This design was run with a modified .lib file in place of the original IHP SG13G2 PDK's. Gate delays, capacitances and power were changed (see the excerpt below), so these are not the results of the original IHP SG13G2. The PDK's .lef, .gds and wire RC files are unchanged.

--- src/rtl/waveform_seq_pkg.sv ---
// Shared types and sizing for the waveform segment sequencer.
// The table entry layout is fixed by the localparams below, which match the top-level defaults.
package waveform_seq_pkg;

  localparam int ADDR_W    = 14;
  localparam int LEN_W     = ADDR_W + 1;
  localparam int REP_W     = 16;
  localparam int NUM_SEG   = 8;
  localparam int SEG_IDX_W = $clog2(NUM_SEG);

  typedef enum logic [1:0] {
    IDLE = 2'd0,
    LOAD = 2'd1,
    PLAY = 2'd2,
    DONE = 2'd3
  } seq_state_t;

  // "repeat" is a reserved word, so the field is named rpt.
  typedef struct packed {
    logic [ADDR_W-1:0] start;
    logic [LEN_W-1:0]  len;
    logic [REP_W-1:0]  rpt;
  } seg_entry_t;

endpackage

--- src/rtl/waveform_seq_table.sv ---
// Segment table register file: synchronous write, combinational read.
// Reset clears every entry, so an unwritten entry reads as an end-of-list marker.
module waveform_seq_table
  import waveform_seq_pkg::*;
#(
  parameter int NUM_SEGMENTS = NUM_SEG
) (
  input  logic                            sample_clk,
  input  logic                            sample_rst,
  input  logic                            we,
  input  logic [$clog2(NUM_SEGMENTS)-1:0] wr_idx,
  input  seg_entry_t                      wr_data,
  input  logic [$clog2(NUM_SEGMENTS)-1:0] rd_idx,
  output seg_entry_t                      rd_data
);

  seg_entry_t table_q [NUM_SEGMENTS];

  always_ff @(posedge sample_clk) begin
    if (sample_rst) begin
      for (int i = 0; i < NUM_SEGMENTS; i++) table_q[i] <= '0;
    end else if (we) begin
      table_q[wr_idx] <= wr_data;
    end
  end

  // A read in the same cycle as a write to that index returns the old entry.
  assign rd_data = table_q[rd_idx];

endmodule

--- src/rtl/waveform_segment_sequencer.sv ---
// Segment-based playback scheduler: walks the segment table and issues one
// buffer read address per accepted beat, with per-segment repeat, list looping and abort.
module waveform_segment_sequencer
  import waveform_seq_pkg::*;
#(
  parameter int ADDR_WIDTH   = 14,
  parameter int NUM_SEGMENTS = 8,
  parameter int REPEAT_WIDTH = 16
) (
  input  logic                            sample_clk,
  input  logic                            sample_rst,
  input  logic                            cfg_we,
  input  logic [$clog2(NUM_SEGMENTS)-1:0] cfg_idx,
  input  logic [ADDR_WIDTH-1:0]           cfg_start,
  input  logic [ADDR_WIDTH:0]             cfg_len,
  input  logic [REPEAT_WIDTH-1:0]         cfg_repeat,
  input  logic                            start,
  input  logic                            stop,
  input  logic                            loop_en,
  output logic [ADDR_WIDTH-1:0]           m_rd_addr,
  output logic                            m_rd_valid,
  input  logic                            m_rd_ready,
  output logic [$clog2(NUM_SEGMENTS)-1:0] seg_idx,
  output logic                            busy,
  output logic                            done,
  output logic                            err
);

  localparam int IDX_W = $clog2(NUM_SEGMENTS);
  localparam logic [IDX_W-1:0] LAST_SEG = IDX_W'(NUM_SEGMENTS - 1);

  seq_state_t state;
  seg_entry_t wr_entry;
  seg_entry_t rd_entry;

  logic [ADDR_WIDTH:0]     remaining;
  logic [REPEAT_WIDTH-1:0] rep;
  logic [ADDR_WIDTH-1:0]   lat_start;
  logic [ADDR_WIDTH:0]     lat_len;

  assign wr_entry = '{start: cfg_start, len: cfg_len, rpt: cfg_repeat};

  waveform_seq_table #(
    .NUM_SEGMENTS(NUM_SEGMENTS)
  ) u_table (
    .sample_clk(sample_clk),
    .sample_rst(sample_rst),
    .we        (cfg_we),
    .wr_idx    (cfg_idx),
    .wr_data   (wr_entry),
    .rd_idx    (seg_idx),
    .rd_data   (rd_entry)
  );

  // Counters and latched segment values carry no reset; they are always
  // loaded in LOAD before PLAY can consume them.
  always_ff @(posedge sample_clk) begin
    if (sample_rst) begin
      state      <= IDLE;
      seg_idx    <= '0;
      m_rd_addr  <= '0;
      m_rd_valid <= 1'b0;
      busy       <= 1'b0;
      done       <= 1'b0;
      err        <= 1'b0;
    end else begin
      done <= 1'b0;
      err  <= 1'b0;
      unique case (state)
        IDLE: begin
          if (start && !stop) begin
            state   <= LOAD;
            seg_idx <= '0;
            busy    <= 1'b1;
          end
        end

        LOAD: begin
          if (stop) begin
            state      <= IDLE;
            m_rd_valid <= 1'b0;
            busy       <= 1'b0;
          end else begin
            lat_start <= rd_entry.start;
            lat_len   <= rd_entry.len;
            m_rd_addr <= rd_entry.start;
            remaining <= rd_entry.len;
            rep       <= (rd_entry.rpt == '0) ? REPEAT_WIDTH'(1) : rd_entry.rpt;
            if (rd_entry.len == '0) begin
              if (seg_idx == '0) begin
                state <= IDLE;
                busy  <= 1'b0;
                err   <= 1'b1;
              end else if (loop_en) begin
                seg_idx <= '0;
              end else begin
                state <= DONE;
                busy  <= 1'b0;
                done  <= 1'b1;
              end
            end else begin
              state      <= PLAY;
              m_rd_valid <= 1'b1;
            end
          end
        end

        PLAY: begin
          if (stop) begin
            state      <= IDLE;
            m_rd_valid <= 1'b0;
            busy       <= 1'b0;
          end else if (m_rd_ready) begin
            if (remaining > (ADDR_WIDTH+1)'(1)) begin
              m_rd_addr <= m_rd_addr + 1'b1;
              remaining <= remaining - 1'b1;
            end else if (rep > REPEAT_WIDTH'(1)) begin
              rep       <= rep - 1'b1;
              m_rd_addr <= lat_start;
              remaining <= lat_len;
            end else begin
              m_rd_valid <= 1'b0;
              if (seg_idx == LAST_SEG) begin
                if (loop_en) begin
                  seg_idx <= '0;
                  state   <= LOAD;
                end else begin
                  state <= DONE;
                  busy  <= 1'b0;
                  done  <= 1'b1;
                end
              end else begin
                seg_idx <= seg_idx + 1'b1;
                state   <= LOAD;
              end
            end
          end
        end

        DONE: begin
          state <= IDLE;
        end

        default: state <= IDLE;
      endcase
    end
  end

endmodule
--- config.mk ---
export PLATFORM = ihp-sg13g2
export DESIGN_NAME = waveform_segment_sequencer
export DESIGN_NICKNAME = d
export VERILOG_FILES = /design/src/rtl/waveform_seq_pkg.sv /design/src/rtl/waveform_seq_table.sv /design/src/rtl/waveform_segment_sequencer.sv
export SDC_FILE = /design/constraint.sdc
export NUM_CORES = 1
export LEC_CHECK = 0
export ABC_AREA = 1
export BUFFER_PORTS_ARGS = -buffer_cell sg13g2_buf_4
export CAP_MARGIN = 30
export CORE_MARGIN = 30
export CORE_UTILIZATION = 61
export CTS_CLUSTER_DIAMETER = 120
export DETAILED_ROUTE_END_ITERATION = 10
export GPL_TIMING_DRIVEN = 0
export LIB_FILES = /design/modified/sg13g2_stdcell_typ_1p20V_25C.lib
export PLACE_DENSITY = 0.79
export SYNTH_ARGS = -nofsm -noshare
export SYNTH_HDL_FRONTEND = slang
export SYNTH_SLANG_ARGS = --single-unit
--- constraint.sdc ---
create_clock -name sample_clk -period 2.25 [get_ports sample_clk]
set_clock_uncertainty 0.2 [all_clocks]
set_input_delay 0 -clock sample_clk [delete_from_list [all_inputs] [get_ports sample_clk]]
set_output_delay 0 -clock sample_clk [all_outputs]
set_load 0.05 [all_outputs]
--- ihp-sg13g2_excerpts/config.mk ---
# Excerpt of ihp-sg13g2/config.mk
# A value set with ?= is a default, which the design's own settings replace.
export DONT_USE_CELLS += \
sg13g2_lgcp_1 \
sg13g2_sighold \
sg13g2_slgcp_1 \
sg13g2_dfrbp_2
export IO_PLACER_V ?= Metal2
export IO_PLACER_H ?= Metal3
export CORE_MARGIN ?= 17.5
export PLACE_DENSITY ?= 0.65
export MIN_ROUTING_LAYER    ?= Metal2
export MAX_ROUTING_LAYER    ?= Metal5
--- ihp-sg13g2_excerpts/tech.lef ---
# Excerpt of ihp-sg13g2/lef/sg13g2_tech.lef
LAYER Metal1
  TYPE ROUTING ;
  DIRECTION HORIZONTAL ;
  PITCH 0.42 ;
  WIDTH 0.16 ;
END Metal1
LAYER Metal2
  TYPE ROUTING ;
  DIRECTION VERTICAL ;
  PITCH 0.48 ;
  WIDTH 0.20 ;
END Metal2
LAYER Metal3
  TYPE ROUTING ;
  DIRECTION HORIZONTAL ;
  PITCH 0.42 ;
  WIDTH 0.20 ;
END Metal3
LAYER Metal4
  TYPE ROUTING ;
  DIRECTION VERTICAL ;
  PITCH 0.48 ;
  WIDTH 0.20 ;
END Metal4
LAYER Metal5
  TYPE ROUTING ;
  DIRECTION HORIZONTAL ;
  PITCH 0.42 ;
  WIDTH 0.20 ;
END Metal5
# Excerpt of ihp-sg13g2/lef/sg13g2_stdcell.lef
SITE CoreSite
  CLASS CORE ;
  SIZE 0.48 BY 3.78 ;
END CoreSite
--- ihp-sg13g2_excerpts/setRC.tcl ---
# Excerpt of ihp-sg13g2/setRC.tcl
# Resistance in kohm and capacitance in pF, per um of wire. Final timing uses extracted values instead.
set_layer_rc -layer Metal2 -resistance 2.53519E-03 -capacitance 1.69121E-04
set_layer_rc -layer Metal3 -resistance 1.54329E-03 -capacitance 1.82832E-04
set_layer_rc -layer Metal4 -resistance 6.31424E-04 -capacitance 1.66454E-04
set_layer_rc -layer Metal5 -resistance 6.84051E-04 -capacitance 8.57431E-05
set_wire_rc -signal -resistance 2.07259E-03 -capacitance 1.73072E-04
set_wire_rc -clock -resistance 2.48603E-03 -capacitance 1.44812E-04
--- ihp-sg13g2_excerpts/modified/cells.lib ---
/* modified .lib (not the original values) */
/* Excerpt of the modified library that the flow read. It holds, for a selection of cell families,
   the type with the most total area after synthesis of the first run. It also covers part of the
   worst setup path after synthesis of the first run. Delay tables are given for some arcs of that
   path, cut to the rows and columns near its slews and loads. Further tables are examples, with
   their first few index points only. Other cells, attributes and tables are omitted. */
/* /design/modified/sg13g2_stdcell_typ_1p20V_25C.lib (modified) */
library (sg13g2_stdcell_typ_1p20V_25C) {
  delay_model : table_lookup;
  capacitive_load_unit (1,pf);
  leakage_power_unit : "1pW";
  time_unit : "1ns";
  voltage_unit : "1V";
  input_threshold_pct_fall : 50;
  input_threshold_pct_rise : 50;
  nom_voltage : 1.2;
  output_threshold_pct_fall : 50;
  output_threshold_pct_rise : 50;
  slew_lower_threshold_pct_fall : 20;
  slew_lower_threshold_pct_rise : 20;
  slew_upper_threshold_pct_fall : 80;
  slew_upper_threshold_pct_rise : 80;
  power_lut_template (POWER_7x7ds1) {
    variable_1 : input_transition_time;
    variable_2 : total_output_net_capacitance;
  }
  lu_table_template (TIMING_DELAY_7x7ds1) {
    variable_1 : input_net_transition;
    variable_2 : total_output_net_capacitance;
  }
  power_lut_template (passive_POWER_7x1ds1) {
    variable_1 : input_transition_time;
  }
  cell (sg13g2_a21oi_1) {
    area : 9.072;
    cell_leakage_power : 53.8042;
    pin (Y) {
      direction : "output";
      function : "!((A1*A2)+B1)";
      timing () {
        related_pin : "A1";
        timing_sense : negative_unate;
        timing_type : combinational;
        cell_rise (TIMING_DELAY_7x7ds1) {
          index_1 ("0.0186, 0.0966");
          index_2 ("0.001, 0.0234, 0.039");
          values ( \
            "0.0455029, 0.173342, 0.260674", \
            "0.0704684, 0.204827, 0.29257" \
          );
        }
      }
    }
    pin (A1) {
      direction : "input";
      capacitance : 0.00277281;
      rise_capacitance : 0.00274705;
      fall_capacitance : 0.00279857;
    }
    pin (A2) {
      direction : "input";
      capacitance : 0.00280553;
      rise_capacitance : 0.00284815;
      fall_capacitance : 0.00276291;
    }
    pin (B1) {
      direction : "input";
      capacitance : 0.00264803;
      rise_capacitance : 0.0027129;
      fall_capacitance : 0.00258317;
    }
  }
  cell (sg13g2_and3_1) {
    area : 12.7008;
    cell_leakage_power : 77.7309;
    pin (X) {
      direction : "output";
      function : "(A*B*C)";
      timing () {
        related_pin : "A";
        timing_sense : positive_unate;
        timing_type : combinational;
        cell_rise (TIMING_DELAY_7x7ds1) {
          index_1 ("0.0186, 0.0966");
          index_2 ("0.001, 0.0234");
          values ( \
            "0.0665263, 0.122476", \
            "0.090058, 0.146385" \
          );
        }
      }
    }
    pin (A) {
      direction : "input";
      capacitance : 0.00281465;
      rise_capacitance : 0.00280675;
      fall_capacitance : 0.00282254;
    }
    pin (B) {
      direction : "input";
      capacitance : 0.002791;
      rise_capacitance : 0.00283775;
      fall_capacitance : 0.00274424;
    }
    pin (C) {
      direction : "input";
      capacitance : 0.00279995;
      rise_capacitance : 0.00286004;
      fall_capacitance : 0.00273987;
    }
  }
  cell (sg13g2_buf_1) {
    area : 7.2576;
    cell_leakage_power : 58.468;
    pin (X) {
      direction : "output";
      function : "A";
    }
    pin (A) {
      direction : "input";
      capacitance : 0.00176544;
      rise_capacitance : 0.00178833;
      fall_capacitance : 0.00174256;
    }
  }
  cell (sg13g2_buf_4) {
    area : 14.5152;
    pin (X) {
      direction : "output";
      function : "A";
      timing () {
        related_pin : "A";
        timing_sense : positive_unate;
        timing_type : combinational;
        cell_fall (TIMING_DELAY_7x7ds1) {
          index_1 ("0.0186, 0.0966, 0.174");
          index_2 ("0.001, 0.0936, 0.156");
          values ( \
            "0.0730602, 0.148176, 0.189609", \
            "0.116819, 0.193114, 0.234731", \
            "0.145694, 0.224431, 0.26601" \
          );
        }
      }
    }
    pin (A) {
      direction : "input";
      capacitance : 0.00288768;
      rise_capacitance : 0.00301018;
      fall_capacitance : 0.00276519;
    }
  }
  cell (sg13g2_dfrbpq_1) {
    area : 48.9888;
    cell_leakage_power : 224.627;
    pin (Q) {
      direction : "output";
      function : "IQ";
      timing () {
        related_pin : "CLK";
        timing_sense : non_unate;
        timing_type : rising_edge;
        cell_rise (TIMING_DELAY_7x7ds1) {
          index_1 ("0.0186, 0.0966");
          index_2 ("0.039, 0.0648");
          values ( \
            "0.254277, 0.323272", \
            "0.291009, 0.35966" \
          );
        }
      }
    }
    pin (CLK) {
      direction : "input";
      capacitance : 0.00216035;
      rise_capacitance : 0.00231609;
      fall_capacitance : 0.00197865;
      internal_power () {
        rise_power (passive_POWER_7x1ds1) {
          index_1 ("0.0186, 0.0966, 0.174");
          values ( \
            "0.0115991, 0.0111935, 0.0112212" \
          );
        }
      }
    }
    pin (D) {
      direction : "input";
      capacitance : 0.0011073;
      rise_capacitance : 0.00109943;
      fall_capacitance : 0.00111518;
    }
    pin (RESET_B) {
      direction : "input";
      capacitance : 0.00396759;
      rise_capacitance : 0.00397534;
      fall_capacitance : 0.00396114;
    }
    ff (IQ,IQN) {
      clear : "RESET_B'";
      clocked_on : "CLK";
      next_state : "D";
    }
  }
  cell (sg13g2_inv_1) {
    area : 5.4432;
    cell_leakage_power : 41.5821;
    pin (Y) {
      direction : "output";
      function : "!(A)";
      timing () {
        related_pin : "A";
        timing_sense : negative_unate;
        timing_type : combinational;
        cell_rise (TIMING_DELAY_7x7ds1) {
          index_1 ("0.0186, 0.0966");
          index_2 ("0.001, 0.0234");
          values ( \
            "0.0195365, 0.0806521", \
            "0.0378417, 0.12101" \
          );
        }
      }
    }
    pin (A) {
      direction : "input";
      capacitance : 0.0030395;
      rise_capacitance : 0.00309435;
      fall_capacitance : 0.00298465;
    }
  }
  cell (sg13g2_mux2_1) {
    area : 18.144;
    cell_leakage_power : 110.853;
    pin (X) {
      direction : "output";
      function : "(!S*A0)+(S*A1)";
      timing () {
        related_pin : "A0";
        timing_sense : positive_unate;
        timing_type : combinational;
        cell_rise (TIMING_DELAY_7x7ds1) {
          index_1 ("0.0186, 0.0966, 0.174");
          index_2 ("0.001, 0.0234, 0.039");
          values ( \
            "0.0855388, 0.162, 0.210062", \
            "0.12399, 0.200812, 0.248977", \
            "0.150155, 0.227944, 0.276265" \
          );
        }
      }
    }
    pin (A0) {
      direction : "input";
      capacitance : 0.00300299;
      rise_capacitance : 0.00304885;
      fall_capacitance : 0.00295713;
    }
    pin (A1) {
      direction : "input";
      capacitance : 0.00311538;
      rise_capacitance : 0.00316105;
      fall_capacitance : 0.00306971;
    }
    pin (S) {
      direction : "input";
      capacitance : 0.00545433;
      rise_capacitance : 0.00550432;
      fall_capacitance : 0.00540435;
    }
  }
  cell (sg13g2_nand2_1) {
    area : 7.2576;
    cell_leakage_power : 50.3723;
    pin (Y) {
      direction : "output";
      function : "!(A*B)";
      internal_power () {
        related_pin : "B";
        rise_power (POWER_7x7ds1) {
          index_1 ("0.0186, 0.0966, 0.174");
          index_2 ("0.001, 0.0234, 0.039");
          values ( \
            "0.00314577, 0.0033837, 0.00334389", \
            "0.00289975, 0.00316417, 0.00317255", \
            "0.00308737, 0.00306472, 0.00312456" \
          );
        }
      }
    }
    pin (A) {
      direction : "input";
      capacitance : 0.00242418;
      rise_capacitance : 0.00245922;
      fall_capacitance : 0.00238914;
    }
    pin (B) {
      direction : "input";
      capacitance : 0.00250162;
      rise_capacitance : 0.00260067;
      fall_capacitance : 0.00240257;
    }
  }
  cell (sg13g2_nand2_2) {
    area : 10.8864;
    pin (Y) {
      direction : "output";
      function : "!(A*B)";
      timing () {
        related_pin : "B";
        timing_sense : negative_unate;
        timing_type : combinational;
        cell_fall (TIMING_DELAY_7x7ds1) {
          index_1 ("0.0186, 0.0966, 0.174");
          index_2 ("0.001, 0.0468, 0.078");
          values ( \
            "0.0335398, 0.133185, 0.199677", \
            "0.0573555, 0.170153, 0.237361", \
            "0.0707263, 0.201703, 0.271956" \
          );
        }
      }
    }
    pin (A) {
      direction : "input";
      capacitance : 0.00469696;
      rise_capacitance : 0.00477474;
      fall_capacitance : 0.00461919;
    }
    pin (B) {
      direction : "input";
      capacitance : 0.00479903;
      rise_capacitance : 0.00499994;
      fall_capacitance : 0.00459812;
    }
  }
  cell (sg13g2_nor2_1) {
    area : 7.2576;
    cell_leakage_power : 36.4863;
    pin (Y) {
      direction : "output";
      function : "!(A+B)";
    }
    pin (A) {
      direction : "input";
      capacitance : 0.00261498;
      rise_capacitance : 0.00259047;
      fall_capacitance : 0.00263949;
    }
    pin (B) {
      direction : "input";
      capacitance : 0.00251039;
      rise_capacitance : 0.00257378;
      fall_capacitance : 0.00244699;
    }
  }
  cell (sg13g2_nor3_2) {
    area : 16.3296;
    pin (Y) {
      direction : "output";
      function : "!(A+B+C)";
      timing () {
        related_pin : "C";
        timing_sense : negative_unate;
        timing_type : combinational;
        cell_rise (TIMING_DELAY_7x7ds1) {
          index_1 ("0.0186, 0.0966, 0.174");
          index_2 ("0.001, 0.0468, 0.078");
          values ( \
            "0.0407422, 0.223103, 0.343868", \
            "0.0611841, 0.248898, 0.370294", \
            "0.0737362, 0.275834, 0.39718" \
          );
        }
      }
    }
    pin (A) {
      direction : "input";
      capacitance : 0.00495333;
      rise_capacitance : 0.00489676;
      fall_capacitance : 0.0050099;
    }
    pin (B) {
      direction : "input";
      capacitance : 0.00494655;
      rise_capacitance : 0.00494513;
      fall_capacitance : 0.00494796;
    }
    pin (C) {
      direction : "input";
      capacitance : 0.00479179;
      rise_capacitance : 0.00493911;
      fall_capacitance : 0.00464446;
    }
  }
  cell (sg13g2_o21ai_1) {
    area : 9.072;
    cell_leakage_power : 83.5824;
    pin (Y) {
      direction : "output";
      function : "!((A1+A2)*B1)";
      timing () {
        related_pin : "A1";
        timing_sense : negative_unate;
        timing_type : combinational;
        cell_rise (TIMING_DELAY_7x7ds1) {
          index_1 ("0.0186, 0.0966");
          index_2 ("0.001, 0.0234");
          values ( \
            "0.0494627, 0.165484", \
            "0.0705577, 0.189464" \
          );
        }
      }
      internal_power () {
        related_pin : "B1";
        rise_power (POWER_7x7ds1) {
          index_1 ("0.0186, 0.0966, 0.174");
          index_2 ("0.001, 0.0234, 0.039");
          values ( \
            "0.00198506, 0.00258703, 0.00257809", \
            "0.00180529, 0.00231037, 0.00235605", \
            "0.00197909, 0.00214082, 0.00230064" \
          );
        }
      }
    }
    pin (A1) {
      direction : "input";
      capacitance : 0.00394471;
      rise_capacitance : 0.00405309;
      fall_capacitance : 0.00383634;
    }
    pin (A2) {
      direction : "input";
      capacitance : 0.0039085;
      rise_capacitance : 0.00412722;
      fall_capacitance : 0.00368978;
    }
    pin (B1) {
      direction : "input";
      capacitance : 0.00375527;
      rise_capacitance : 0.00386056;
      fall_capacitance : 0.00364998;
    }
  }
  cell (sg13g2_tiehi) {
    area : 7.2576;
    cell_leakage_power : 38.3236;
    pin (L_HI) {
      direction : "output";
      function : "1";
    }
  }
  cell (sg13g2_xnor2_1) {
    area : 14.5152;
    cell_leakage_power : 97.3835;
    pin (Y) {
      direction : "output";
      function : "!(A^B)";
      timing () {
        related_pin : "A";
        timing_sense : non_unate;
        timing_type : combinational;
        cell_rise (TIMING_DELAY_7x7ds1) {
          index_1 ("0.0186, 0.0966");
          index_2 ("0.001, 0.0234, 0.039");
          values ( \
            "0.0685391, 0.234883, 0.348197", \
            "0.103242, 0.275415, 0.389188" \
          );
        }
      }
    }
    pin (A) {
      direction : "input";
      capacitance : 0.00618397;
      rise_capacitance : 0.00622048;
      fall_capacitance : 0.00614746;
    }
    pin (B) {
      direction : "input";
      capacitance : 0.00559714;
      rise_capacitance : 0.00562057;
      fall_capacitance : 0.00557371;
    }
  }
}
(results with the modified .lib)
== Cells and area after synthesis of the first run, for the excerpt's cell types ==
{| class="wikitable"
|+ Cells by type
! cell type !! count !! area of all instances (µm²)
|-
| dfrbpq_1 || 446 || 21849.0
|-
| o21ai_1 || 674 || 6114.5
|-
| nand2_1 || 451 || 3273.2
|-
| a21oi_1 || 203 || 1841.6
|-
| nor2_1 || 219 || 1589.4
|-
| inv_1 || 234 || 1273.7
|-
| buf_1 || 104 || 754.8
|-
| mux2_1 || 26 || 471.7
|-
| buf_4 || 23 || 333.8
|-
| xnor2_1 || 9 || 130.6
|-
| and3_1 || 9 || 114.3
|-
| nor3_2 || 4 || 65.3
|-
| nand2_2 || 3 || 32.7
|-
| tiehi || 1 || 7.3
|-
| other types (21) || 225 || 2580.6
|-
| total || 2631 || 40432.6
|}

== Worst setup path after synthesis of the first run, arc by arc ==
OpenSTA, ideal clock, no wires.

* Path type: register to register
* Clock arrival at the launching flip-flop: 0.0000 ns

{| class="wikitable"
|+ Arcs
! cell type !! arc !! transitions !! slew at the input (ns) !! load (pF) !! arc delay (ns)
|-
| dfrbpq_1 || CLK->Q || rise->rise || 0.0000 || 0.0568 || 0.2932
|-
| buf_8 || A->X || rise->rise || 0.2274 || 0.0147 || 0.1594
|-
| nand2_2 || B->Y || rise->fall || 0.0364 || 0.0127 || 0.0651
|-
| nor3_2 || C->Y || fall->rise || 0.0525 || 0.0174 || 0.1159
|-
| nand4_1 || A->Y || rise->fall || 0.1292 || 0.0028 || 0.1062
|-
| buf_4 || A->X || fall->fall || 0.0857 || 0.0132 || 0.1207
|-
| nor3_2 || C->Y || fall->rise || 0.0322 || 0.0170 || 0.1084
|-
| nand4_1 || A->Y || rise->fall || 0.1260 || 0.0096 || 0.1636
|-
| nor2_2 || B->Y || fall->rise || 0.1518 || 0.0052 || 0.0675
|-
| nor2_1 || B->Y || rise->fall || 0.0548 || 0.0046 || 0.0371
|-
| nor3_2 || C->Y || fall->rise || 0.0550 || 0.0050 || 0.0665
|-
| nor2b_2 || A->Y || rise->fall || 0.0645 || 0.0047 || 0.0328
|-
| nor2b_2 || A->Y || fall->rise || 0.0227 || 0.0050 || 0.0386
|-
| nor2b_2 || A->Y || rise->fall || 0.0353 || 0.0047 || 0.0257
|-
| nor2b_2 || A->Y || fall->rise || 0.0230 || 0.0011 || 0.0283
|}

* Arrival: 1.4288 ns
* Data required time: 1.9377 ns
* Setup slack: 0.5089 ns

(results with the modified .lib)
==> reports/metrics.yaml, run 1 <==
floorplan:
  die_w_um: 317
  taps: 0
  core-area_um2: 66000
  start_util_pct: 61.3
  fp.dieH_um: 317
  io_pins: 76
  die_area_um2: 101000
  rows: 68
pwr:
  clkPwrFrac_pct: 32.3
  cellPowerDensity_nw_per_um2: 413
  combPwrFrac_pct: 10.7
  internal-power_mw: 17.9
  leakagePower_nw: 764
  switching_power_mw: 3.41
  seqPwrFrac_pct: 57.1
  p_sw_share_pct: 16.0
  max-vdd-ir-drop_v: 0.00657
timing:
  tightest_slew_ps: 457
  final_hold_viol_count: 0
  fin_crit_ps: 2240
  layout_setup_ws_ps: 5.08
  fmax_ghz: 0.445
  slew_viol_final: 0
  fanout_violations: 0
  setup_viol: 0
  post-route-period-util_pct: 99.8
  setup_tns_ps: 0
  slew_headroom_pct: 81.8
placed_design:
  port_buffers: 72
  routabilityCongestion: 0.498
  hpwl_um: 82100
  dpl_cell_area_um2: 46000
  post-place-ws_ps: -1750
setup_path:
  crit_path_end_kind: "register"
  cp_data_arrival_time_ps: 2300
  worstSetupStartpointType: "input pin"
  cp_top_family: "buffers and inverters"
  worstPathMaxFanout: 8
  worstSetupPathType: "in2reg"
  cp_slowest_cell: "dlygate4sd3_1"
  reg2reg_to: "rep[0]$_DFFE_PP_"
  ff2ff_path_depth: 15
  path_cells: "dlygate4sd3_1, buf_4, inv_1, nor2_1, nor2b_1, dlygate4sd3_1, inv_1, buf_2, buf_1, buf_1, buf_1, o21ai_1"
  path_common_cell: "buf_1"
  critPathBufInv: 9
  cpPeakStageDelay_ps: 460
  worstPathRequired_ps: 2300
  timing.reg2reg.setup_slack_ps: 80
cts:
  cts-root-buf: "buf_8"
  cts_buffer_depth: 3
  cts_tree: "done"
  clock_sinks: 446
  clk_latency_ps: 400
  clk_pin_slew_ps: 30
  numCtsBuffers: 65
  h-tree-depth: 3
global_route:
  grt_pass1_wl_um: 160000
  overflow: 0
  grt_pass1_vias: 20700
  grtUsageTotal_pct: 13.7
  antenna_found_initial: 0
  grt_max_degree: 9
synthesis:
  synth_area_leaders: "dfrbpq_1 (54%), o21ai_1 (15%), nand2_1 (8.1%)"
  synth.largest_area_cell: "dfrbpq_1"
  synth_top_area_share_pct: 54.0
  yosysMostFrequentCell: "o21ai_1"
  synth_cells: 2631
  synth_common_cells: "o21ai_1 (674), nand2_1 (451), dfrbpq_1 (446)"
  synth_cell_types: 35
  avgSynthCellArea_um2: 15.4
  ys_ff_latch: 446
  ys_warn_count: 1
  yosysSeqAreaShare_pct: 54.0
  syn-cell-area_um2: 40400
  ys.flop_type: "dfrbpq_1"
routing:
  vias: 22300
  drc_errors: 0
  wl_metal4_um: 13200
  wl_per_cell_um: 31.7
  drtAntennaViolNets: 0
  wl_metal2_um: 50800
  vias_per_cell: 6.37
  drt-total-wl_um: 111000
  drtIter0Drc: 1998
  dr.pass1.iters: 5
  highest_layer: "Metal5"
  route.metal3.wl_um: 46100
min_path:
  hold_end: "u_table.table_q[4][18]$_SDFFCE_PN0P_"
  worstHoldPathCells: 2
  min_path_type: "reg2reg"
  worstHoldStart: "u_table.table_q[4][18]$_SDFFCE_PN0P_"
status:
  status: "finished, final reports clean"
flow_run:
  maxCapViolCount: 0
finish:
  syn2layout_area_growth_pct: 27.2
  final_layout_size_suffix_gt1_share_pct: 10.9
  finalNetCount: 3549
  design_area_um2: 51400
  n_antenna_cell: 0
-- layer usage --
metal / track usage [%] / vias up
Metal5: 0 / -
Metal4: 2.04 / 49
Metal3: 20.9 / 1542
Metal2: 33.4 / 10300
Metal1: - / 10300
-- power by group through the flow --
stage | clock [mW] | sequential, mW | combinational [mW]
after floorplan | 0 | 12.2 | 1.32
after global placement | 0 | 12.2 | 1.84
after detailed placement | 0 | 12.2 | 2.01
after CTS | 6.81 | 12.1 | 2.16
after global routing | 7.06 | 12.2 | 2.45
final | 6.86 | 12.1 | 2.27
-- cells by family (layout without fill, tap and decap cells) --
logic type,count (synthesis),after routing,synth area share [%]
AOI/OAI and AO/OA,916,916,20.8
and+or+nand+nor,780,780,14.8
buffers and inverters,452,869,8.85
DFF,446,446,54.0
muxes,26,26,1.17
xor gates and xnor gates,10,10,0.359
other,1,446,0.0179
-- worst min-delay path, delay by kind of cell (launching register included) --
family	cells	cell delay (ps)
compound gates	1	30
flops	1	170
simple gates	1	40
-- how the worst max path moves through the flow --
| stage | startpoint | to | slack [ps] | cells after the start |
|---|---|---|---|---|
| finish | cfg_idx[2] | u_table.table_q[5][20]$_SDFFCE_PN0P_ | 5 | 12 |
| global route | register | m_rd_addr[6]$_SDFFE_PP0P_ | -50 | 16 |
| CTS | register | lat_start[11]$_DFFE_PP_ | 0.6 | 17 |
| detailed placement | register | m_rd_addr[3]$_SDFFE_PP0P_ | -1750 | 18 |
| global placement | register | m_rd_addr[7]$_SDFFE_PP0P_ | 130 | 7 |
| floorplan | m_rd_addr[1]$_SDFFE_PP0P_ | m_rd_addr[13]$_SDFFE_PP0P_ | 510 | 14 |
-- layout make-up --
| cell class | count | area (um^2) |
|---|---|---|
| Buffer | 210 | 2490 |
| Sequential cell | 446 | 21900 |
| Clock inverter | 1 | 7.26 |
| Clock buffer | 65 | 2750 |
| Multi-Input combinational cell | 1732 | 15100 |
| Timing Repair Buffer | 353 | 4670 |
| Fill cell | 2672 | 14600 |
| Tie cell | 446 | 3240 |
| Inverter | 240 | 1320 |
-- registers in the layout, indices dropped and copies added (netlist names), named ones only --
| register | flops |
|---|---|
| state | 2 |
| seg_idx | 3 |
| remaining | 15 |
| lat_start | 14 |
| m_rd_valid | 1 |
| m_rd_addr | 14 |
| u_table.table_q | 360 |
| lat_len | 15 |
| err | 1 |
| done | 1 |
| busy | 1 |
| rep | 16 |
-- stage by stage --
step / utilization [%] / power, mW / instances / hold slack (ps)
final: 77.9 / 21.3 / 3493 / 67.0
after global routing: 77.9 / 21.7 / 3493 / 31.6
after CTS: 76.9 / 21.1 / 3468 / 6.76
after detailed placement: 69.7 / 14.2 / 3324 / 58.1
after global placement: 67.7 / 14.1 / 3148 / 50.0
after floorplan: - / 13.6 / 3076 / -45.4
-- cell usage in the layout (no fill, tap or decap), types with 34 or more instances in the layout --
| cell | Yosys | routed |
|---|---|---|
| nand2_1 | 451 | 448 |
| buf_1 | 104 | 230 |
| a21oi_1 | 203 | 197 |
| inv_1 | 234 | 234 |
| dfrbpq_1 | 446 | 445 |
| o21ai_1 | 674 | 674 |
| buf_2 | 59 | 74 |
| buf_8 | 25 | 65 |
| dlygate4sd3_1 | 0 | 68 |
| buf_4 | 23 | 120 |
| a22oi_1 | 34 | 34 |
| buf_16 | 1 | 70 |
| nor2_1 | 219 | 214 |
| tiehi | 1 | 446 |
-- what timing repair did --
action                                  4_1_cts  5_1_grt
pin swaps                                     7       11
endpoints found under the hold margin       393        0
endpoints found under the setup margin       70      102
hold buffers                                 70        0
setup buffers                                 8       28
resized for setup                           147       85
Note: power is estimated with default switching activity, not from simulation.
==> run 2, diff against run 1 <==
--- a/config.mk
+++ b/config.mk
@@ -15,6 +15,7 @@
 export GPL_TIMING_DRIVEN = 0
 export LIB_FILES = /design/modified/sg13g2_stdcell_typ_1p20V_25C.lib
 export PLACE_DENSITY = 0.79
+export RECOVER_POWER = 25
 export SYNTH_ARGS = -nofsm -noshare
 export SYNTH_HDL_FRONTEND = slang
 export SYNTH_SLANG_ARGS = --single-unit
(results with the modified .lib)
==> reports/metrics.yaml, run 2 (synthesis results as in run 1) <==
placed_design:
  routabilityCongestion: 0.498  # unchanged
  hpwl_um: 82100  # unchanged
  port_buffers: 72  # unchanged
global_route:
  grt_pass1_vias: 20700  # unchanged
  busiest_layer: "Metal2"
  grtUsageTotal_pct: 13.7  # unchanged
  metal4_usage_pct: 2.04  # unchanged
  metal3_usage_pct: 20.9  # unchanged
  use_metal2_pct: 33.4  # unchanged
  overflow: 0  # unchanged
  antenna_found_initial: 0  # unchanged
  grt_max_degree: 9  # unchanged
  grt_pass1_wl_um: 160000  # unchanged
routing:
  wl_per_cell_um: 31.7  # about the same
  drtAntennaViolNets: 0  # unchanged
  vias_per_cell: 6.37  # about the same
  drtIter0Drc: 2106  # +5.4%
  dr.pass1.iters: 5  # unchanged
  drc_errors: 0  # unchanged
  vias: 22200  # -0.085%
  drt-total-wl_um: 111000  # about the same
cts:
  clock_sinks: 446  # unchanged
  cts_tree: "done"
  clk_pin_slew_ps: 30  # about the same
  numCtsBuffers: 65  # unchanged
  cts_buffer_depth: 3  # unchanged
  cts-root-buf: "buf_8"
  h-tree-depth: 3  # unchanged
  clk_latency_ps: 390  # about the same
finish:
  final_cell_mix: "o21ai_1 (674), nand2_1 (448), tiehi (446), dfrbpq_1 (445), buf_1 (252)"
  n_antenna_cell: 0  # unchanged
  top_register: "u_table.table_q"
  largest_register_ffs: 360  # unchanged
  reg_top3: "u_table.table_q (360), rep (16)"
  final_common_cell: "o21ai_1"
  syn2layout_area_growth_pct: 26.8
  finalNetCount: 3549  # unchanged
  final_layout_size_suffix_gt1_share_pct: 10.3  # -0.63 points
min_path:
  min_path_type: "reg2reg"
  hold_end: "u_table.table_q[5][18]$_SDFFCE_PN0P_"
  worstHoldPathCells: 2  # unchanged
  worstHoldStart: "u_table.table_q[5][18]$_SDFFCE_PN0P_"
setup_path:
  timing.reg2reg.setup_slack_ps: 80  # about the same
  ff2ff_path_depth: 16  # +1
  path_common_cell: "buf_1"
  worstSetupStartpointType: "input pin"
  worstSetupPathType: "in2reg"
  critPathBufInv: 9  # unchanged
  crit_path_end_kind: "register"
  path_cells: "dlygate4sd3_1, buf_4, inv_1, nor2_1, nor2b_1, dlygate4sd3_1, inv_1, buf_2, buf_1, buf_1, buf_1, o21ai_1"
  cp_top_family: "buffers and inverters"
  cp_data_arrival_time_ps: 2290  # about the same
  reg2reg_to: "m_rd_addr[6]$_SDFFE_PP0P_"
  cp_slowest_cell: "dlygate4sd3_1"
  worstPathRequired_ps: 2300  # about the same
  worstPathMaxFanout: 8  # unchanged
  cpPeakStageDelay_ps: 460  # about the same
floorplan:
  start_util_pct: 61.3  # unchanged
  die_w_um: 317  # unchanged
  io_pins: 76  # unchanged
  rows: 68  # unchanged
  fp.dieH_um: 317  # unchanged
  core-area_um2: 66000  # unchanged
  die_area_um2: 101000  # unchanged
  taps: 0  # unchanged
pwr:
  power_mw: 21.2  # -0.11%
  leakagePower_nw: 767  # +0.36%
  max-vdd-ir-drop_v: 0.00657  # about the same
  cellPowerDensity_nw_per_um2: 414  # +0.19%
timing:
  fmax_ghz: 0.448  # +0.53%
  fin_crit_ps: 2230  # -11.8 ps
  tightest_slew_ps: 508  # +50.5 ps
  fanout_violations: 0  # unchanged
  setup_tns_ps: 0  # unchanged
  post-route-period-util_pct: 99.3  # -0.52 points
  setup_viol: 0  # unchanged
  final_hold_viol_count: 0  # unchanged
  slew_headroom_pct: 79.7  # -2.0 points
  slew_viol_final: 0  # unchanged
status:
  status: "finished, final reports clean"
flow_run:
  maxCapViolCount: 0  # unchanged
run 2: cell type report:
| cell class | instances | area [um^2] |
|---|---|---|
| flip-flops and latches | 446 | 21900 |
| multi-input cells | 1732 | 15100 |
| fillers | 2689 | 14700 |
| repair buffers | 353 | 4520 |
| tie cells | 446 | 3240 |
| clock buffers | 65 | 2750 |
| plain buffers | 210 | 2490 |
| inverters | 240 | 1320 |
| clock inverters | 1 | 7.26 |
run 2: what timing repair did:
action,in CTS,in global routing
resized for setup,147,85
hold buffers,70,0
pin swaps,7,11
hold endpoints to repair,393,0
setup endpoints to repair,70,102
cloned,0,0
setup buffers,8,28
run 2: routing by layer:
metal / wire length [um] / vias to the layer above / part of all wire, %
Metal1: - / 10300 / -
Metal2: 51500 / 10300 / 46
Metal3: 46200 / 1529 / 42
Metal4: 12500 / 48 / 11
Metal5: 620 / - / 0.56
run 2: per-stage QoR:
step                setup slack [ps]  cells  hold slack (ps)  cell area [um^2]  utilization, %
floorplan                        509   3076            -45.4             43700               -
global placement                 128   3148             50.0             44700            67.7
detailed placement             -1750   3324             58.1             46000            69.7
CTS                            0.644   3468             6.76             50700            76.9
global route                   -45.5   3493             31.6             51300            77.7
finish                          16.9   3493             67.8             51300            77.7
run 2: report_power, final:
part	switching, mW	internal (mW)
logic	1.28	0.970
registers	0.156	12.0
clock network	1.97	4.89
total	3.40	17.8
run 2: worst min-delay path, delay by kind of cell (launching register included):
kind | cells | cell delay [ps]
flip-flops | 1 | 170
AND/OR/NAND/NOR | 1 | 40
AO/OA/AOI/OAI | 1 | 30
run 2: how the worst max path moves through the flow:
stage | depth (start not counted) | startpoint | slack [ps] | to
final | 12 | cfg_idx[2] | 20 | u_table.table_q[5][20]$_SDFFCE_PN0P_
after global routing | 16 | register | -50 | m_rd_addr[6]$_SDFFE_PP0P_
after CTS | 17 | register | 0.6 | lat_start[11]$_DFFE_PP_
after detailed placement | 18 | register | -1750 | m_rd_addr[3]$_SDFFE_PP0P_
after global placement | 7 | register | 130 | m_rd_addr[7]$_SDFFE_PP0P_
after floorplan | 14 | m_rd_addr[1]$_SDFFE_PP0P_ | 510 | m_rd_addr[13]$_SDFFE_PP0P_
==> run 3, diff against run 2 <==
==> constraint.sdc (replaced) <==
create_clock -name sample_clk -period 2.3 [get_ports sample_clk]
set_clock_uncertainty 0.2 [all_clocks]
set_input_delay 0 -clock sample_clk [delete_from_list [all_inputs] [get_ports sample_clk]]
set_output_delay 0 -clock sample_clk [all_outputs]
set_load 0.05 [all_outputs]
(results with the modified .lib)
==> reports/metrics.yaml, run 3 (synthesis results as in run 1) <==
routing:
  drt-total-wl_um: 110000  # -1.1%
  drtIter0Drc: 2042  # -3.0%
  drtAntennaViolNets: 0  # unchanged
  vias_per_cell: 6.32  # -0.70%
  dr.pass1.iters: 6  # +1
  drc_errors: 0  # unchanged
  wl_per_cell_um: 31.6  # -0.35%
  vias: 21900  # -1.4%
global_route:
  overflow: 0  # unchanged
  grt_pass1_vias: 20600  # -0.24%
  grt_pass1_wl_um: 159000  # -0.76%
  grt_max_degree: 9  # unchanged
  antenna_found_initial: 0  # unchanged
  grtUsageTotal_pct: 13.6  # -0.11 points
setup_path:
  critPathBufInv: 8  # -1
  cp_slowest_cell: "dlygate4sd3_1"
  cp_data_arrival_time_ps: 2340  # +50 ps
  crit_start: "sample_rst"
  crit_path_end_kind: "register"
  worstSetupStartpointType: "input pin"
  cp_top_family: "buffers and inverters"
  worstPathRequired_ps: 2360  # +60 ps
  path_common_cell: "buf_1"
  timing.reg2reg.setup_slack_ps: 50  # -30 ps
  cpPeakStageDelay_ps: 450  # about the same
  worstSetupPathType: "in2reg"
  path_cells: "dlygate4sd3_1, buf_2, nor3_1, buf_1, nand2_1, dlygate4sd3_1, buf_1, buf_2, buf_1, buf_1, o21ai_1"
  ff2ff_path_depth: 16  # unchanged
  reg2reg_to: "rep[0]$_DFFE_PP_"
  worstPathMaxFanout: 8  # unchanged
timing:
  fanout_violations: 0  # unchanged
  fmax_ghz: 0.439
  rsz0062_at_grt: "yes"
  setup_viol: 0  # unchanged
  post-route-period-util_pct: 99.1
  layout_setup_ws_ps: 20.3  # +3.46 ps
  fin_crit_ps: 2280
  final_hold_viol_count: 0  # unchanged
  slew_headroom_pct: 83.8  # +4.0 points
  tightest_slew_ps: 407  # -101 ps
  slew_viol_final: 0  # unchanged
finish:
  n_antenna_cell: 0  # unchanged
  fin_cells: 3468  # -0.72%
  final_cell_mix: "o21ai_1 (674), nand2_1 (448), tiehi (446), dfrbpq_1 (445), buf_1 (242)"
  reg_top3: "u_table.table_q (360), rep (16)"
  largest_register_ffs: 360  # unchanged
  final_layout_size_suffix_gt1_share_pct: 10.1  # -0.19 points
  finalNetCount: 3524  # -0.70%
  syn2layout_area_growth_pct: 25.6
  seq_area_um2: 21900  # unchanged
  fill_cells: 2761  # +2.7%
  multi_input_area_um2: 15100  # about the same
  final_common_cell: "o21ai_1"
  top_register: "u_table.table_q"
min_path:
  worstHoldStart: "u_table.table_q[2][10]$_SDFFCE_PN0P_"
  min_path_type: "reg2reg"
  worstHoldPathCells: 2  # unchanged
  hold_end: "u_table.table_q[2][10]$_SDFFCE_PN0P_"
pwr:
  power_mw: 20.7  # -2.3%
  leakagePower_nw: 774  # +0.90%
  max-vdd-ir-drop_v: 0.00642  # -2.3%
  cellPowerDensity_nw_per_um2: 408  # -1.4%
placed_design:
  routabilityCongestion: 0.498  # unchanged
  post-place-ws_ps: -1700  # +50.0 ps
  port_buffers: 72  # unchanged
  hpwl_um: 82100  # unchanged
  dpl.cell_count: 3324  # unchanged
cts:
  clk_pin_slew_ps: 30  # about the same
  clk_latency_ps: 390  # about the same
  clock_sinks: 446  # unchanged
  cts_buffer_depth: 3  # unchanged
  cts-root-buf: "buf_8"
  numCtsBuffers: 65  # unchanged
  h-tree-depth: 3  # unchanged
  cts_tree: "done"
floorplan:
  rows: 68  # unchanged
  die_w_um: 317  # unchanged
  fp.dieH_um: 317  # unchanged
  io_pins: 76  # unchanged
  taps: 0  # unchanged
  die_area_um2: 101000  # unchanged
  core-area_um2: 66000  # unchanged
  start_util_pct: 61.3  # unchanged
flow_run:
  maxCapViolCount: 0  # unchanged
status:
  status: "finished, final reports clean"
-- run 3: cell count changes in the layout (fill, tap and decap cells not counted), sizes merged --
cell | before | now
buf | 559 | 543
dlygate4sd2 | 1 | 0
dlygate4sd3 | 68 | 60
-- run 3: power by group --
group	internal (mW)	switching (mW)	total [mW]
Clock	4.78	1.93	6.71
Sequential	11.7	0.152	11.9
Combinational	0.925	1.25	2.17
Total	17.4	3.33	20.7
-- run 3: layer usage --
layer | up-vias | global-route usage, % | wire, um
Metal5 | - | 0 | 256
Metal2 | 10200 | 33.1 | 50900
Metal4 | 46 | 1.91 | 12000
Metal1 | 10300 | - | -
Metal3 | 1393 | 20.9 | 46400
-- run 3: timing repair --
| action | CTS | global route |
|---|---|---|
| endpoints found under the setup margin | 70 | 99 |
| pin swaps | 7 | 11 |
| resized for setup | 137 | 64 |
| endpoints found under the hold margin | 393 | 0 |
| hold buffers | 60 | 0 |
| setup buffers | 8 | 11 |
-- run 3: through the flow --
| stage | area, um^2 | TNS, ps | hold slack [ps] | util [%] |
|---|---|---|---|---|
| 3_5_place_dp | 46000 | -54390 | 58.1 | 69.7 |
| 5_1_grt | 50800 | -93.0 | 79.3 | 77.0 |
| 4_1_cts | 50400 | 0 | 66.9 | 76.4 |
| 3_3_place_gp | 44700 | 0 | 50.0 | 67.7 |
| 6_report | 50800 | 0 | 67.5 | 77.0 |
| 2_1_floorplan | 43700 | 0 | -45.4 | - |
-- run 3: layout make-up --
type | count | area share (%)
Buffer | 211 | 4.93
Clock buffer | 65 | 5.42
Clock inverter | 1 | 0.0143
Inverter | 240 | 2.60
Multi-Input combinational cell | 1732 | 29.7
Sequential cell | 446 | 43.0
Tie cell | 446 | 6.37
Timing Repair Buffer | 327 | 7.99
-- run 3: how the worst max path moves through the flow --
stage / to / slack (ps) / cells after the start
after floorplan: m_rd_addr[13]$_SDFFE_PP0P_ / 560 / 14
after CTS: u_table.table_q[1][12]$_SDFFCE_PN0P_ / 4 / 11
final: u_table.table_q[0][11]$_SDFFCE_PN0P_ / 20 / 11
after detailed placement: m_rd_addr[3]$_SDFFE_PP0P_ / -1700 / 18
after global placement: m_rd_addr[7]$_SDFFE_PP0P_ / 180 / 7
after global routing: rep[0]$_DFFE_PP_ / -20 / 16
-- run 3: worst register-to-register path, stage delays in order, from the launching register on --
cell	delay, ps
dfrbpq_1	180
buf_8	110
buf_4	130
buf_8	110
buf_4	140
buf_8	120
buf_4	130
buf_4	150
buf_2	130
buf_4	150
a21oi_1	70
a221oi_1	180
a21oi_2	110
nor2b_1	100
nor2_1	50
nor2_1	40
nor2_1	40
